==> config.mk <==
export PLATFORM = asap7
export DESIGN_NAME = alu_exec_stage_flat
export DESIGN_NICKNAME = d
export VERILOG_FILES = /design/src/rtl/alu_exec_stage_pkg.sv /design/src/rtl/alu_exec_stage_if.sv /design/src/rtl/alu_exec_stage_alu16.sv /design/src/rtl/alu_exec_stage.sv /design/src/flat_wrapper.sv
export SDC_FILE = /design/constraint.sdc
export NUM_CORES = 1
export LEC_CHECK = 0
export ABC_AREA = 1
export BUFFER_PORTS_ARGS = -buffer_cell BUFx2_ASAP7_75t_R
export CORE_MARGIN = 3
export CORE_UTILIZATION = 55
export CORNER = BC
export CTS_CLUSTER_DIAMETER = 20
export DETAILED_ROUTE_END_ITERATION = 7
export PLACE_DENSITY = 0.78
export SYNTH_ARGS = -nofsm -noshare
export SYNTH_HDL_FRONTEND = slang
export SYNTH_SLANG_ARGS = --single-unit
==> constraint.sdc <==
# times in ps, capacitances in fF
create_clock -name CLK -period 440 [get_ports CLK]
set_input_delay 22 -clock CLK [delete_from_list [all_inputs] [get_ports CLK]]
set_output_delay 22 -clock CLK [all_outputs]
set_load 2 [all_outputs]
==> src/rtl/alu_exec_stage_pkg.sv <==
// Shared definitions for the execute/write-back stage of the 16-bit RISC core:
// datapath sizes, opcode and FSM state encodings, and opcode classification helpers.
package gP;

  localparam int width   = 16;
  localparam int rowData = 8;
  localparam int addrW   = $clog2(rowData);
  localparam int stepW   = $clog2(width);

  typedef enum logic [3:0] {
    OPC_ADD = 4'h0,
    OPC_SUB = 4'h1,
    OPC_AND = 4'h2,
    OPC_OR  = 4'h3,
    OPC_XOR = 4'h4,
    OPC_NOT = 4'h5,
    OPC_SHL = 4'h6,
    OPC_SHR = 4'h7,
    OPC_MUL = 4'h8,
    OPC_MOV = 4'h9,
    OPC_CMP = 4'hA,
    OPC_NOP = 4'hF
  } opc_t;

  typedef enum logic [1:0] {
    ST_IDLE = 2'd0,
    ST_EXEC = 2'd1,
    ST_MUL  = 2'd2,
    ST_WB   = 2'd3
  } exst_t;

  // Codes B..E are unassigned; they retire like NOP but raise ILL.
  function automatic logic isIllegal(input logic [3:0] opc);
    return (opc >= 4'hB) && (opc <= 4'hE);
  endfunction

  function automatic logic writesReg(input logic [3:0] opc);
    return !(isIllegal(opc) || (opc == OPC_CMP) || (opc == OPC_NOP));
  endfunction

  function automatic logic updatesFlags(input logic [3:0] opc);
    return !(isIllegal(opc) || (opc == OPC_NOP) || (opc == OPC_MOV));
  endfunction

endpackage

==> src/rtl/alu_exec_stage_if.sv <==
// Instruction handshake plus register-file read/write ports of the execute stage.
// Handshake: an instruction transfers on a rising CLK edge where IN_VLD && IN_RDY;
// upstream holds OPC/DST/SA1/SA2 stable while IN_VLD is high and IN_RDY is low.
interface alu_exec_stage_if;
  import gP::*;

  logic             IN_VLD;
  logic             IN_RDY;
  logic [3:0]       OPC;
  logic [addrW-1:0] DST;
  logic [addrW-1:0] SA1;
  logic [addrW-1:0] SA2;
  logic [addrW-1:0] RegS1;
  logic [addrW-1:0] RegS2;
  logic [width-1:0] S1_Out;
  logic [width-1:0] S2_Out;
  logic             WEN;
  logic [addrW-1:0] WrtDst;
  logic [width-1:0] WriteData;

  modport slave (
    input  IN_VLD, OPC, DST, SA1, SA2, S1_Out, S2_Out,
    output IN_RDY, RegS1, RegS2, WEN, WrtDst, WriteData
  );

  modport master (
    output IN_VLD, OPC, DST, SA1, SA2, S1_Out, S2_Out,
    input  IN_RDY, RegS1, RegS2, WEN, WrtDst, WriteData
  );

endinterface

==> src/rtl/alu_exec_stage_alu16.sv <==
// Combinational single-cycle ALU. CMP shares the SUB datapath; MUL is handled
// by the iterative multiplier in the stage, so it falls to the default here.
module alu16
  import gP::*;
(
  input  logic [width-1:0] s1,
  input  logic [width-1:0] s2,
  input  logic [3:0]       opc,
  output logic [width-1:0] result,
  output logic             carry
);

  always_comb begin
    result = '0;
    carry  = 1'b0;
    case (opc)
      OPC_ADD: {carry, result} = {1'b0, s1} + {1'b0, s2};
      OPC_SUB,
      OPC_CMP: begin
        result = s1 - s2;
        carry  = (s1 < s2);
      end
      OPC_AND: result = s1 & s2;
      OPC_OR:  result = s1 | s2;
      OPC_XOR: result = s1 ^ s2;
      OPC_NOT: result = ~s1;
      OPC_SHL: begin
        result = {s1[width-2:0], 1'b0};
        carry  = s1[width-1];
      end
      OPC_SHR: begin
        result = {1'b0, s1[width-1:1]};
        carry  = s1[0];
      end
      OPC_MOV: result = s1;
      default: begin
        result = '0;
        carry  = 1'b0;
      end
    endcase
  end

endmodule

==> src/rtl/alu_exec_stage.sv <==
// Execute/write-back stage: accepts one decoded instruction, reads the register
// file, runs a single-cycle ALU op or a 16-step shift-add multiply, and commits.
module alu_exec_stage
  import gP::*;
(
  input  logic            CLK,
  input  logic            RST_N,
  alu_exec_stage_if.slave bus,
  output logic            FLAG_Z,
  output logic            FLAG_N,
  output logic            FLAG_C,
  output logic            DONE,
  output logic            ILL,
  output exst_t           dbgState
);

  exst_t              state, nextState;
  logic [3:0]         opcR;
  logic [addrW-1:0]   dstR, regS1R, regS2R, wrtDstR;
  logic [width-1:0]   writeDataR, mcand, mplier, aluRes;
  logic [2*width-1:0] acc, accNext;
  logic [stepW-1:0]   step;
  logic               aluC, wenR, doneR, illR, accept, lastStep;

  assign accept        = bus.IN_VLD && (state == ST_IDLE);
  assign lastStep      = (step == stepW'(width - 1));
  assign bus.IN_RDY    = (state == ST_IDLE);
  assign bus.RegS1     = regS1R;
  assign bus.RegS2     = regS2R;
  assign bus.WEN       = wenR;
  assign bus.WrtDst    = wrtDstR;
  assign bus.WriteData = writeDataR;
  assign DONE          = doneR;
  assign ILL           = illR;
  assign dbgState      = state;

  // One shift-add step: the multiplier is consumed LSB-first as it shifts right.
  assign accNext = mplier[0] ? (acc + ({{width{1'b0}}, mcand} << step)) : acc;

  alu16 uAlu (
    .s1     (bus.S1_Out),
    .s2     (bus.S2_Out),
    .opc    (opcR),
    .result (aluRes),
    .carry  (aluC)
  );

  always_ff @(posedge CLK or negedge RST_N) begin
    if (!RST_N) state <= ST_IDLE;
    else        state <= nextState;
  end

  always_comb begin
    nextState = state;
    case (state)
      ST_IDLE: if (accept) nextState = ST_EXEC;
      ST_EXEC: nextState = (opcR == OPC_MUL) ? ST_MUL : ST_WB;
      ST_MUL:  if (lastStep) nextState = ST_WB;
      ST_WB:   nextState = ST_IDLE;
      default: nextState = ST_IDLE;
    endcase
  end

  // WEN/DONE/ILL are loaded on the edge entering WB and cleared on the edge leaving it.
  always_ff @(posedge CLK or negedge RST_N) begin
    if (!RST_N) begin
      opcR       <= OPC_NOP;
      dstR       <= '0;
      regS1R     <= '0;
      regS2R     <= '0;
      wrtDstR    <= '0;
      writeDataR <= '0;
      wenR       <= 1'b0;
      doneR      <= 1'b0;
      illR       <= 1'b0;
      FLAG_Z     <= 1'b0;
      FLAG_N     <= 1'b0;
      FLAG_C     <= 1'b0;
      mcand      <= '0;
      mplier     <= '0;
      acc        <= '0;
      step       <= '0;
    end else begin
      wenR  <= 1'b0;
      doneR <= 1'b0;
      illR  <= 1'b0;
      case (state)
        ST_IDLE: begin
          if (accept) begin
            opcR   <= bus.OPC;
            dstR   <= bus.DST;
            regS1R <= bus.SA1;
            regS2R <= bus.SA2;
          end
        end
        ST_EXEC: begin
          if (opcR == OPC_MUL) begin
            mcand  <= bus.S1_Out;
            mplier <= bus.S2_Out;
            acc    <= '0;
            step   <= '0;
          end else begin
            wenR       <= writesReg(opcR);
            doneR      <= 1'b1;
            illR       <= isIllegal(opcR);
            wrtDstR    <= dstR;
            writeDataR <= aluRes;
            if (updatesFlags(opcR)) begin
              FLAG_Z <= (aluRes == '0);
              FLAG_N <= aluRes[width-1];
              FLAG_C <= aluC;
            end
          end
        end
        ST_MUL: begin
          acc    <= accNext;
          mplier <= mplier >> 1;
          step   <= step + 1'b1;
          if (lastStep) begin
            wenR       <= 1'b1;
            doneR      <= 1'b1;
            wrtDstR    <= dstR;
            writeDataR <= accNext[width-1:0];
            FLAG_Z     <= (accNext[width-1:0] == '0);
            FLAG_N     <= accNext[width-1];
            FLAG_C     <= |accNext[2*width-1:width];
          end
        end
        default: ;
      endcase
    end
  end

endmodule

==> src/flat_wrapper.sv <==
// flat-port wrapper written by rule: the top's interface ports become plain ports
module alu_exec_stage_flat import gP::*;
  (CLK, RST_N, FLAG_Z, FLAG_N, FLAG_C, DONE, ILL, dbgState, bus_IN_VLD, bus_OPC, bus_DST, bus_SA1, bus_SA2, bus_S1_Out, bus_S2_Out, bus_IN_RDY, bus_RegS1, bus_RegS2, bus_WEN, bus_WrtDst, bus_WriteData);
  alu_exec_stage_if bus_i ();
  input  logic CLK;
  input  logic RST_N;
  output logic FLAG_Z;
  output logic FLAG_N;
  output logic FLAG_C;
  output logic DONE;
  output logic ILL;
  output exst_t dbgState;
  input wire logic [$bits(bus_i.IN_VLD)-1:0] bus_IN_VLD;
  input wire logic [$bits(bus_i.OPC)-1:0] bus_OPC;
  input wire logic [$bits(bus_i.DST)-1:0] bus_DST;
  input wire logic [$bits(bus_i.SA1)-1:0] bus_SA1;
  input wire logic [$bits(bus_i.SA2)-1:0] bus_SA2;
  input wire logic [$bits(bus_i.S1_Out)-1:0] bus_S1_Out;
  input wire logic [$bits(bus_i.S2_Out)-1:0] bus_S2_Out;
  output wire logic [$bits(bus_i.IN_RDY)-1:0] bus_IN_RDY;
  output wire logic [$bits(bus_i.RegS1)-1:0] bus_RegS1;
  output wire logic [$bits(bus_i.RegS2)-1:0] bus_RegS2;
  output wire logic [$bits(bus_i.WEN)-1:0] bus_WEN;
  output wire logic [$bits(bus_i.WrtDst)-1:0] bus_WrtDst;
  output wire logic [$bits(bus_i.WriteData)-1:0] bus_WriteData;
  assign bus_i.IN_VLD = bus_IN_VLD;
  assign bus_i.OPC = bus_OPC;
  assign bus_i.DST = bus_DST;
  assign bus_i.SA1 = bus_SA1;
  assign bus_i.SA2 = bus_SA2;
  assign bus_i.S1_Out = bus_S1_Out;
  assign bus_i.S2_Out = bus_S2_Out;
  assign bus_IN_RDY = bus_i.IN_RDY;
  assign bus_RegS1 = bus_i.RegS1;
  assign bus_RegS2 = bus_i.RegS2;
  assign bus_WEN = bus_i.WEN;
  assign bus_WrtDst = bus_i.WrtDst;
  assign bus_WriteData = bus_i.WriteData;
  alu_exec_stage u_core (.CLK(CLK), .RST_N(RST_N), .bus(bus_i), .FLAG_Z(FLAG_Z), .FLAG_N(FLAG_N), .FLAG_C(FLAG_C), .DONE(DONE), .ILL(ILL), .dbgState(dbgState));
endmodule
==> results of run 1 <==
-- flip-flops by register name (all words and copies together) (netlist names), 2 cells and up --
register,cells
u_core.acc,32
u_core.bus.RegS1,3
u_core.bus.RegS2,3
u_core.bus.WriteData,16
u_core.bus.WrtDst,3
u_core.dbgState,2
u_core.dstR,3
u_core.mcand,16
u_core.mplier,16
u_core.opcR,4
u_core.step,4
-- timing repair --
action	4_1_cts	5_1_grt
gates resized for setup	0	17
endpoints found under the hold margin	72	0
setup buffers	0	9
hold buffers	82	0
endpoints found under the setup margin	0	6
-- placed cells by master (no fill, tap or decap), types with 5 or more instances in the layout --
master and instances:
AOI21x1 288, NOR2x1 286, OAI21x1 282, INVx1 275
NAND2x1 202, BUFx2 163, AO21x1 152, DFFASRHQNx1 108
TIEHIx1 108, AND2x2 60, OA21x2 49, NAND2x2 44
XOR2x2 38, AND3x1 33, BUFx3 31, NOR2x2 26
NAND3x1 24, AO32x1 21, INVx2 15, OR2x2 13
OAI22x1 13, BUFx6f 13, OR4x1 12, NOR3x1 11
AO221x1 10, OA22x2 9, BUFx4 9, XNOR2x2 7
MAJx2 7, AOI22x1 7, FAx1 5
-- worst min-delay path by stage --
stage                        startpoint         endpoint  slack, ps  cells after the start
final                             RST_N    u_core.acc[3]          4                      3
after global routing      bus_S1_Out[8]  u_core.mcand[8]        0.6                      3
after CTS                 bus_S1_Out[8]  u_core.mcand[8]        0.2                      3
after detailed placement     bus_OPC[1]   u_core.opcR[1]         37                      2
after floorplan                   RST_N   u_core.opcR[0]         -4                      0
after global placement       bus_OPC[1]   u_core.opcR[1]         37                      2
-- per-layer routing --
layer  GRT usage, %  routed length [µm]
M2             22.7                2060
M3             22.0                3300
M4             3.79                1010
M5             2.40                 202
M6                0                   0
M7                0                   0
-- worst max-delay path, stage by stage (launching register included) --
cell and delay (ps):
DFFASRHQNx1 49, BUFx6f 22, BUFx24 25, NAND2x1 52
AOI21x1 20, OAI21x1 18, AOI21x1 16, OAI21x1 19
NAND2x1 14, NOR2x1 21, NAND2x2 15, OAI21x1 17
NOR2x1 16, OAI21x1 16, AND2x2 17, OAI21x1 10
NAND2x1 13, NOR2x1 12, NAND2x1 14, OAI21x1 12
NAND2x2 9
-- cell usage after synthesis, types with 2 or more instances --
library cell  count  share of area (%)
AND2x2           60                2.2
AND3x1           33                1.2
AND5x1            2              0.097
AO21x1          152                5.6
AO221x1          10               0.61
AO32x1           21                1.0
AOI211x1          4               0.29
AOI21x1         288                 14
AOI22x1           7               0.43
BUFx12f           9               0.99
BUFx2            78                2.4
BUFx3            17               0.62
BUFx4             4               0.17
BUFx4f           10               0.49
BUFx5             4               0.19
BUFx6f            4               0.24
DFFASRHQNx1     108                 17
FAx1              5               0.43
INVx1           279                5.1
INVx2            11               0.27
MAJx2             7               0.38
NAND2x1         210                7.7
NAND2x2          36                2.2
NAND3x1          24                1.6
NOR2x1          293                 11
NOR2x2           19                1.2
NOR3x1           11               0.74
OA211x2           4               0.19
OA21x2           49                2.1
OA22x2            9               0.55
OAI21x1         282                 14
OAI22x1          13               0.79
OR2x2            13               0.47
OR4x1            12               0.51
OR5x1             4               0.19
XNOR2x2           7               0.47
XOR2x1            4               0.29
XOR2x2           38                2.5
-- logic make-up (layout without fill, tap and decap cells) --
logic type	after synthesis	count (layout)
AO/OA/AOI/OAI	840	840
adder cells (fa/ha/maj)	12	12
buffers and inverters	419	519
XOR/XNOR	49	49
flip-flops	108	108
AND/OR/NAND/NOR	719	719
other	1	108
-- through the flow --
stage          setup WS [ps]  hold slack (ps)
2_1_floorplan           84.2            -3.79
3_3_place_gp            22.3             36.8
3_5_place_dp            19.9             37.0
4_1_cts                 17.6            0.181
5_1_grt                -29.3            0.570
6_report               -38.5             3.86
-- power breakdown --
group	internal, mW	switching [mW]	total (mW)
Clock	0.0627	0.150	0.212
Sequential	0.581	0.219	0.800
Combinational	1.78	3.22	5.01
Total	2.43	3.59	6.02
-- area by class of cell --
class	count	area, µm²
Tie cell	108	4.72
Sequential cell	108	40.9
Inverter	293	13.2
Timing Repair Buffer	211	18.2
Clock inverter	6	1.09
Tap cell	152	4.43
Fill cell	2224	169
Multi-Input combinational cell	1620	174
Clock buffer	9	0.919
==> results.json, run 1 <==
{
  "status": "finished with violations",
  "violations": "setup timing",
  "path_max_fanout": 55,
  "core_um2": 427,
  "cts_tree": "built",
  "synth-simple-area-share_pct": 28.8,
  "synth_adder_area_share_pct": 0.810,
  "drtPass1Iterations": 4,
  "drive_gt1_share_pct": 21.3,
  "htree_num_levels": 3,
  "ys_seq_elements": 108,
  "remaining_drc_errors": 0,
  "netlist_instances": 2148,
  "die_area_um2": 722,
  "dr.first_iter.drc_count": 376,
  "criticalPathCategory": "flop to flop",
  "synth-xor-area-share_pct": 3.31,
  "worst-r2r-cell-count": 20,
  "numCtsBuffers": 9,
  "cp-start-kind": "flop",
  "grt_max_degree": 72,
  "detail_route.vias_per_cell": 8.01,
  "finalSetupViolations": 14,
  "rsz0062_at_grt": "yes",
  "worstReg2RegEnd": "u_core.FLAG_C",
  "dpl_cell_area_um2": 248,
  "arrival_ps": 524,
  "io_buffer_count": 81,
  "grt_usage_pct": 10.5,
  "skew_ps": 7.22,
  "finalPower_mw": 6.02,
  "synth_comb_area_leader": "compound AO/OA/AOI/OAI gates",
  "p_per_area_nw_per_um2": 23400,
  "grt_overflow_total": 0,
  "gp_congestion": 0.664,
  "wire_per_inst_um": 2.62,
  "post-place-cells": 2401,
  "ys_types": 45,
  "finalCritPeriodShare_pct": 109,
  "leakagePower_nw": 148,
  "cp-end-kind": "flop",
  "yosys_warnings": 1,
  "finalCriticalPeriod_ps": 479,
  "max_freq_ghz": 2.09,
  "crit_path_end": "u_core.FLAG_C",
  "vias": 20100,
  "syn_area_per_cell_um2": 0.111,
  "fin_area_um2": 258,
  "r2r_start": "u_core.step[0]",
  "drt_wl_total_um": 6570,
  "clockRootBuffer": "BUFx4",
  "dpl.hpwl_um": 5300,
  "setup_ws_ps": -38.5,
  "finalNetCount": 2404,
  "grt_pass1_vias": 17600,
  "synthFlopType": "DFFASRHQNx1",
  "start_util_pct": 56.1,
  "io_pins": 82,
  "final_util_pct": 60.4,
  "max_cap_viol_count": 0,
  "hold_violations": 0,
  "diodes": 0,
  "slew_viol_final": 0,
  "fp.dieW_um": 26.9,
  "synthToLayoutAreaGrowth_pct": 7.57,
  "antenna_left": 0,
  "final_cells": 2507,
  "rrSetupSlack_ps": -39,
  "cp-startpoint": "u_core.step[0]",
  "tns_ps": -204,
  "die_h_um": 26.9,
  "netlist_area_um2": 239,
  "yosysSeqAreaShare_pct": 17.1,
  "cts_sinks": 108,
  "synthArstFlopShare_pct": 100,
  "worst_pin_slew_ps": 214,
  "grt_pass1_wl_um": 9810,
  "synth-compound-area-share_pct": 39.4,
  "fp-row-count": 76,
  "clk_latency_ps": 61,
  "path_clk_slew_ps": 28,
  "hp-class": "primary input to asynchronous set/reset pin",
  "vdd_drop_max_uv": 9220,
  "maxSlewHeadroom_pct": 33.1,
  "clockBufferDepth": 2,
  "cp.required_ps": 486
}
No activity file was read; power rests on OpenSTA's default activity.
==> run 2: changes to the inputs <==
ABC_AREA = not set   (was 1)
TNS_END_PERCENT = 100   (was not set)
==> run 2 against run 1 <==
Compared with the run above: the flow finishes with violations (hold timing); global-route usage down 0.24 points; worst hold slack got worse by 5.2 ps; die area down 14%; sequential cell count stayed put; largest cell class unchanged; largest power group unchanged.
==> results.json, run 2 <==
{
  "cp-start-kind": "flop",
  "vias": 17300,
  "grt_max_degree": 56,
  "rrSetupSlack_ps": 6,
  "path_max_fanout": 25,
  "finalNetCount": 1912,
  "drt_wl_total_um": 5480,
  "path_clk_slew_ps": 26,
  "dpl.hpwl_um": 4290,
  "dr.first_iter.drc_count": 512,
  "synth.area.top_cells": "DFFASRHQNx1 (21%), AO21x1 (6.5%), AND2x2 (6.0%), XNOR2x2 (5.0%), OA211x2 (4.7%)",
  "routed-wl-m4_um": 1000,
  "top_layer_used": "M6",
  "final_common_cell": "AO21x1",
  "grt_pass1_vias": 14900,
  "yosys-top-cells-count": "AO21x1 (146), INVx1 (144), AND2x2 (136), DFFASRHQNx1 (108), BUFx2 (105)",
  "yosys_warnings": 1,
  "m3_length_um": 2560,
  "cts_sinks": 108,
  "wire_per_inst_um": 2.74,
  "slew_viol_final": 0,
  "io_buffer_count": 81,
  "finalCritPeriodShare_pct": 98.7,
  "gp_congestion": 0.599,
  "syn_area_per_cell_um2": 0.119,
  "start_util_pct": 56.2,
  "finalCriticalPeriod_ps": 434,
  "worst-r2r-cell-count": 17,
  "cts_tree": "built",
  "skew_ps": 6.38,
  "max_freq_ghz": 2.30,
  "r2r_start": "u_core.step[1]",
  "drive_gt1_share_pct": 39.0,
  "status": "finished with violations",
  "final_cells": 2002,
  "ys_seq_elements": 108,
  "vdd_drop_max_uv": 8370,
  "tns_ps": 0,
  "fin_hold_ws_ps": -1.37,
  "grt_overflow_total": 0,
  "netlist_instances": 1657,
  "synthArstFlopShare_pct": 100,
  "synth_top_area_share_pct": 20.7,
  "yosysSeqAreaShare_pct": 20.7,
  "fp-row-count": 69,
  "worst_pin_slew_ps": 186,
  "die_area_um2": 623,
  "cp.required_ps": 481,
  "layout_common_cells": "AO21x1 (146), INVx1 (144), AND2x2 (136), BUFx2 (124)",
  "max_cap_viol_count": 0,
  "synthToLayoutAreaGrowth_pct": 8.91,
  "grt_usage_pct": 10.3,
  "cp-end-kind": "flop",
  "synth_top_cell_by_area": "DFFASRHQNx1",
  "core_um2": 352,
  "hp-class": "primary input to asynchronous set/reset pin",
  "criticalPathCategory": "flop to flop",
  "synthFlopType": "DFFASRHQNx1",
  "fp.dieW_um": 25.0,
  "clockRootBuffer": "BUFx4",
  "clockBufferDepth": 2,
  "leakagePower_nw": 135,
  "grt_pass1_wl_um": 8230,
  "post-place-cells": 1941,
  "diodes": 0,
  "detail_route.vias_per_cell": 8.66,
  "cp-startpoint": "u_core.step[1]",
  "netlist_area_um2": 198,
  "m2_length_um": 1780,
  "arrival_ps": 475,
  "maxSlewHeadroom_pct": 42.0,
  "n_fill_cell": 1850,
  "numCtsBuffers": 9,
  "hold_violations": 3,
  "drtPass1Iterations": 4,
  "largest_reg_flops": 32,
  "remaining_drc_errors": 0,
  "htree_num_levels": 3,
  "finalSetupViolations": 0,
  "synth.most_common_cell": "AO21x1",
  "violations": "hold timing",
  "clk_latency_ps": 57,
  "top_register": "u_core.acc",
  "io_pins": 82,
  "p_per_area_nw_per_um2": 25000,
  "worstReg2RegEnd": "u_core.FLAG_C",
  "ys_types": 49,
  "die_h_um": 25.0,
  "antenna_left": 0
}
-- run 2: cell types whose count changed after synthesis, moves of 39 or more --
cell     before  now
OAI21x1     282   33
AOI21x1     288   50
NOR2x1      293   63
INVx1       279  144
NAND2x1     210  103
AND2x2       60  136
OA211x2       4   79
OR3x1         1   71
XNOR2x2       7   62
AND3x1       33   80
MAJx2         7   46
-- run 2: cell type report --
class	instances	area [µm²]	area share (%)
Inverter	145	6.36	2.95
Multi-Input combinational cell	1284	141	65.5
Tap cell	138	4.02	1.87
Tie cell	108	4.72	2.19
Sequential cell	108	40.9	19.0
Timing Repair Buffer	203	16.2	7.54
Clock inverter	7	1.08	0.501
Clock buffer	9	0.919	0.426
-- run 2: cells by family (layout without fill, tap and decap cells) --
group / count (synthesis) / after routing / synth area share, %
other: 1 / 108 / 0.0221
XOR/XNOR: 78 / 78 / 6.33
buffers and inverters: 264 / 364 / 7.93
AO/OA/AOI/OAI: 538 / 538 / 32.3
AND/OR/NAND/NOR: 617 / 617 / 29.2
adder cells (fa/ha/maj): 51 / 51 / 3.57
flip-flops: 108 / 108 / 20.7
-- run 2: routing by layer --
layer,GRT usage (%),vias up
M7,0,-
M6,0,0
M5,1.97,2
M4,4.44,95
M3,20.1,1591
M2,23.5,9374
M1,-,6269
-- run 2: timing repair --
| action | 4_1_cts | 5_1_grt |
|---|---|---|
| setup endpoints to repair | 0 | 3 |
| hold buffers | 43 | 0 |
| resized for setup | 0 | 2 |
| endpoints found under the hold margin | 37 | 0 |
| setup buffers | 0 | 2 |
-- run 2: worst max-delay path: stages, from the launching register on --
cell and delay, ps:
DFFASRHQNx1 46, BUFx3 19, BUFx6f 21, NAND2x1 12
OA211x2 30, OR3x1 23, AO32x1 36, XNOR2x2 29
AND2x2 20, AO221x1 24, BUFx3 16, AOI22x1 17
AND3x1 29, NOR3x1 15, OA31x2 19, OA211x2 28
AO31x2 15, OAI22x1 10
-- run 2: worst max path at each step --
stage	endpoint	slack, ps	cells past startpoint
2_1_floorplan	u_core.FLAG_Z	8	21
4_1_cts	u_core.FLAG_C	1	15
6_report	u_core.FLAG_C	6	17
3_3_place_gp	u_core.FLAG_Z	6	21
3_5_place_dp	u_core.FLAG_Z	5	21
5_1_grt	u_core.FLAG_C	-0.05	16
-- run 2: power by group --
group / switching [mW] / internal (mW) / total [mW]
registers: 0.195 / 0.607 / 0.802
clock network: 0.147 / 0.0627 / 0.209
logic: 2.26 / 2.11 / 4.37
-- run 2: stage by stage --
| stage | power (mW) | utilization [%] | setup WS, ps | cell area [µm²] |
|---|---|---|---|---|
| 2_1_floorplan | 4.46 | - | 7.81 | 203 |
| 3_3_place_gp | 5.04 | 59.7 | 6.32 | 210 |
| 3_5_place_dp | 5.07 | 59.7 | 4.95 | 210 |
| 4_1_cts | 5.31 | 61.2 | 1.18 | 215 |
| 5_1_grt | 5.53 | 61.2 | -0.0483 | 216 |
| 6_report | 5.38 | 61.2 | 5.85 | 216 |
==> run 3: changes to the inputs <==
HOLD_SLACK_MARGIN = 10.0   (was not set)
SLEW_MARGIN = 40   (was not set)
==> run 3 against run 2 <==
Compared with the run above: worst hold slack improved by 14 ps; clock skew barely moved; sequential cell count did not move; cell count up 1.2%; combinational power is essentially flat; sequential share of layout area is 0.15 points lower; utilization grew 0.50 points; largest power group unchanged; register-to-register slack hardly changed; power is 0.22% higher; the run now ends clean.
==> results.json, run 3 (synthesis gave the netlist of run 2 again) <==
{
  "cts_tree": "built",
  "post-place-ws_ps": 4.95,
  "hp-class": "primary input to flop",
  "grt_usage_pct": 10.4,
  "wire_per_inst_um": 2.73,
  "finalCritPeriodShare_pct": 98.6,
  "hold_violations": 0,
  "cp.required_ps": 482,
  "dpl_cell_area_um2": 210,
  "vdd_drop_max_uv": 8350,
  "die_h_um": 25.0,
  "gp_congestion": 0.599,
  "clk_latency_ps": 57,
  "fp-row-count": 69,
  "fin_area_um2": 217,
  "cp-startpoint": "u_core.step[1]",
  "max_cap_viol_count": 0,
  "drt_wl_total_um": 5540,
  "antenna_left": 0,
  "final_common_cell": "BUFx2",
  "numCtsBuffers": 9,
  "die_area_um2": 623,
  "criticalPathCategory": "flop to flop",
  "htree_num_levels": 3,
  "crit_path_end": "u_core.FLAG_C",
  "grt_pass1_wl_um": 8280,
  "finalNetCount": 1936,
  "dpl.hpwl_um": 4290,
  "grt_max_degree": 56,
  "worstReg2RegEnd": "u_core.FLAG_C",
  "layout_common_cells": "BUFx2 (148), AO21x1 (146), INVx1 (144), AND2x2 (136)",
  "setup_ws_ps": 6.38,
  "path_max_fanout": 25,
  "finalCriticalPeriod_ps": 434,
  "cp-end-kind": "flop",
  "path_clk_slew_ps": 28,
  "skew_ps": 6.38,
  "slew_viol_final": 0,
  "top_register": "u_core.acc",
  "status": "finished, final reports clean",
  "diodes": 0,
  "start_util_pct": 56.2,
  "core_um2": 352,
  "vias": 17700,
  "drive_gt1_share_pct": 39.8,
  "synthToLayoutAreaGrowth_pct": 9.79,
  "clockBufferDepth": 2,
  "dr.first_iter.drc_count": 505,
  "rrSetupSlack_ps": 6,
  "clockRootBuffer": "BUFx4",
  "grt_pass1_vias": 15000,
  "cts_sinks": 108,
  "worst_pin_slew_ps": 163,
  "remaining_drc_errors": 0,
  "io_buffer_count": 81,
  "p_per_area_nw_per_um2": 24800,
  "drtPass1Iterations": 4,
  "finalSetupViolations": 0,
  "cp-start-kind": "flop",
  "detail_route.vias_per_cell": 8.72,
  "fp.dieW_um": 25.0,
  "fin_hold_ws_ps": 13.0,
  "max_freq_ghz": 2.31,
  "grt_overflow_total": 0,
  "worst-r2r-cell-count": 17,
  "n_fill_cell": 1851,
  "maxSlewHeadroom_pct": 49.2,
  "r2r_start": "u_core.step[1]",
  "leakagePower_nw": 136,
  "io_pins": 82,
  "largest_reg_flops": 32,
  "arrival_ps": 475
}
run 3: cell types whose count changed in the layout (fill, tap and decap cells not counted):
cell	before	now
BUFx2	124	148
run 3: stage by stage:
step                      util (%)  std cells  total power, mW  setup TNS [ps]
after global placement        59.7       1941             5.04               0
final                         61.7       2026             5.39               0
after global routing          61.7       2026             5.54         -0.0278
after floorplan                  -       1764             4.46               0
after detailed placement      59.7       1941             5.07               0
after CTS                     61.7       2024             5.32               0
run 3: critical path, cell delays in order, from the launching register on:
cell         delay, ps
DFFASRHQNx1         46
BUFx3               19
BUFx6f              21
NAND2x1             12
OA211x2             30
OR3x1               23
AO32x1              36
XNOR2x2             29
AND2x2              20
AO221x1             24
BUFx3               17
AOI22x1             17
AND3x1              29
NOR3x1              15
OA31x2              20
OA211x2             28
AO31x2              15
OAI22x1             10
run 3: cell type report:
| type | instances | area, µm² | share of cell area (%) |
|---|---|---|---|
| clock inverters | 7 | 1.08 | 0.497 |
| well taps | 138 | 4.02 | 1.85 |
| clock buffers | 9 | 0.919 | 0.423 |
| tie cells | 108 | 4.72 | 2.17 |
| inverters | 145 | 6.36 | 2.93 |
| multi-input cells | 1284 | 141 | 65.0 |
| repair buffers | 227 | 18.0 | 8.28 |
| flip-flops and latches | 108 | 40.9 | 18.8 |
run 3: timing repair:
item                                    CTS  global route
setup buffers                             0             2
gates resized for setup                   0             2
hold buffers                             67             0
endpoints found under the hold margin    69             0
endpoints found under the setup margin    0             3
run 3: report_power, final:
group	total, mW	switching, mW	internal [mW]
registers	0.801	0.194	0.607
logic	4.38	2.27	2.11
clock network	0.209	0.146	0.0627
run 3: how the worst min path moves through the flow:
stage	cells past startpoint	startpoint	to	slack, ps
detailed placement	2	bus_DST[0]	u_core.dstR[0]	37
global placement	2	bus_DST[1]	u_core.dstR[1]	37
finish	4	bus_S2_Out[11]	u_core.mplier[11]	13
floorplan	0	RST_N	u_core.opcR[0]	-4
CTS	5	bus_SA2[1]	u_core.bus.RegS2[1]	10
global route	5	bus_SA1[0]	u_core.bus.RegS1[0]	10
run 3: per-layer routing:
metal | share of wire (%) | track usage [%] | routed length (µm)
M2 | 32 | 23.6 | 1790
M3 | 47 | 20.2 | 2580
M6 | 0.13 | 0 | 7
M7 | 0 | 0 | 0
M4 | 18 | 4.43 | 1010
M5 | 2.7 | 2.15 | 147
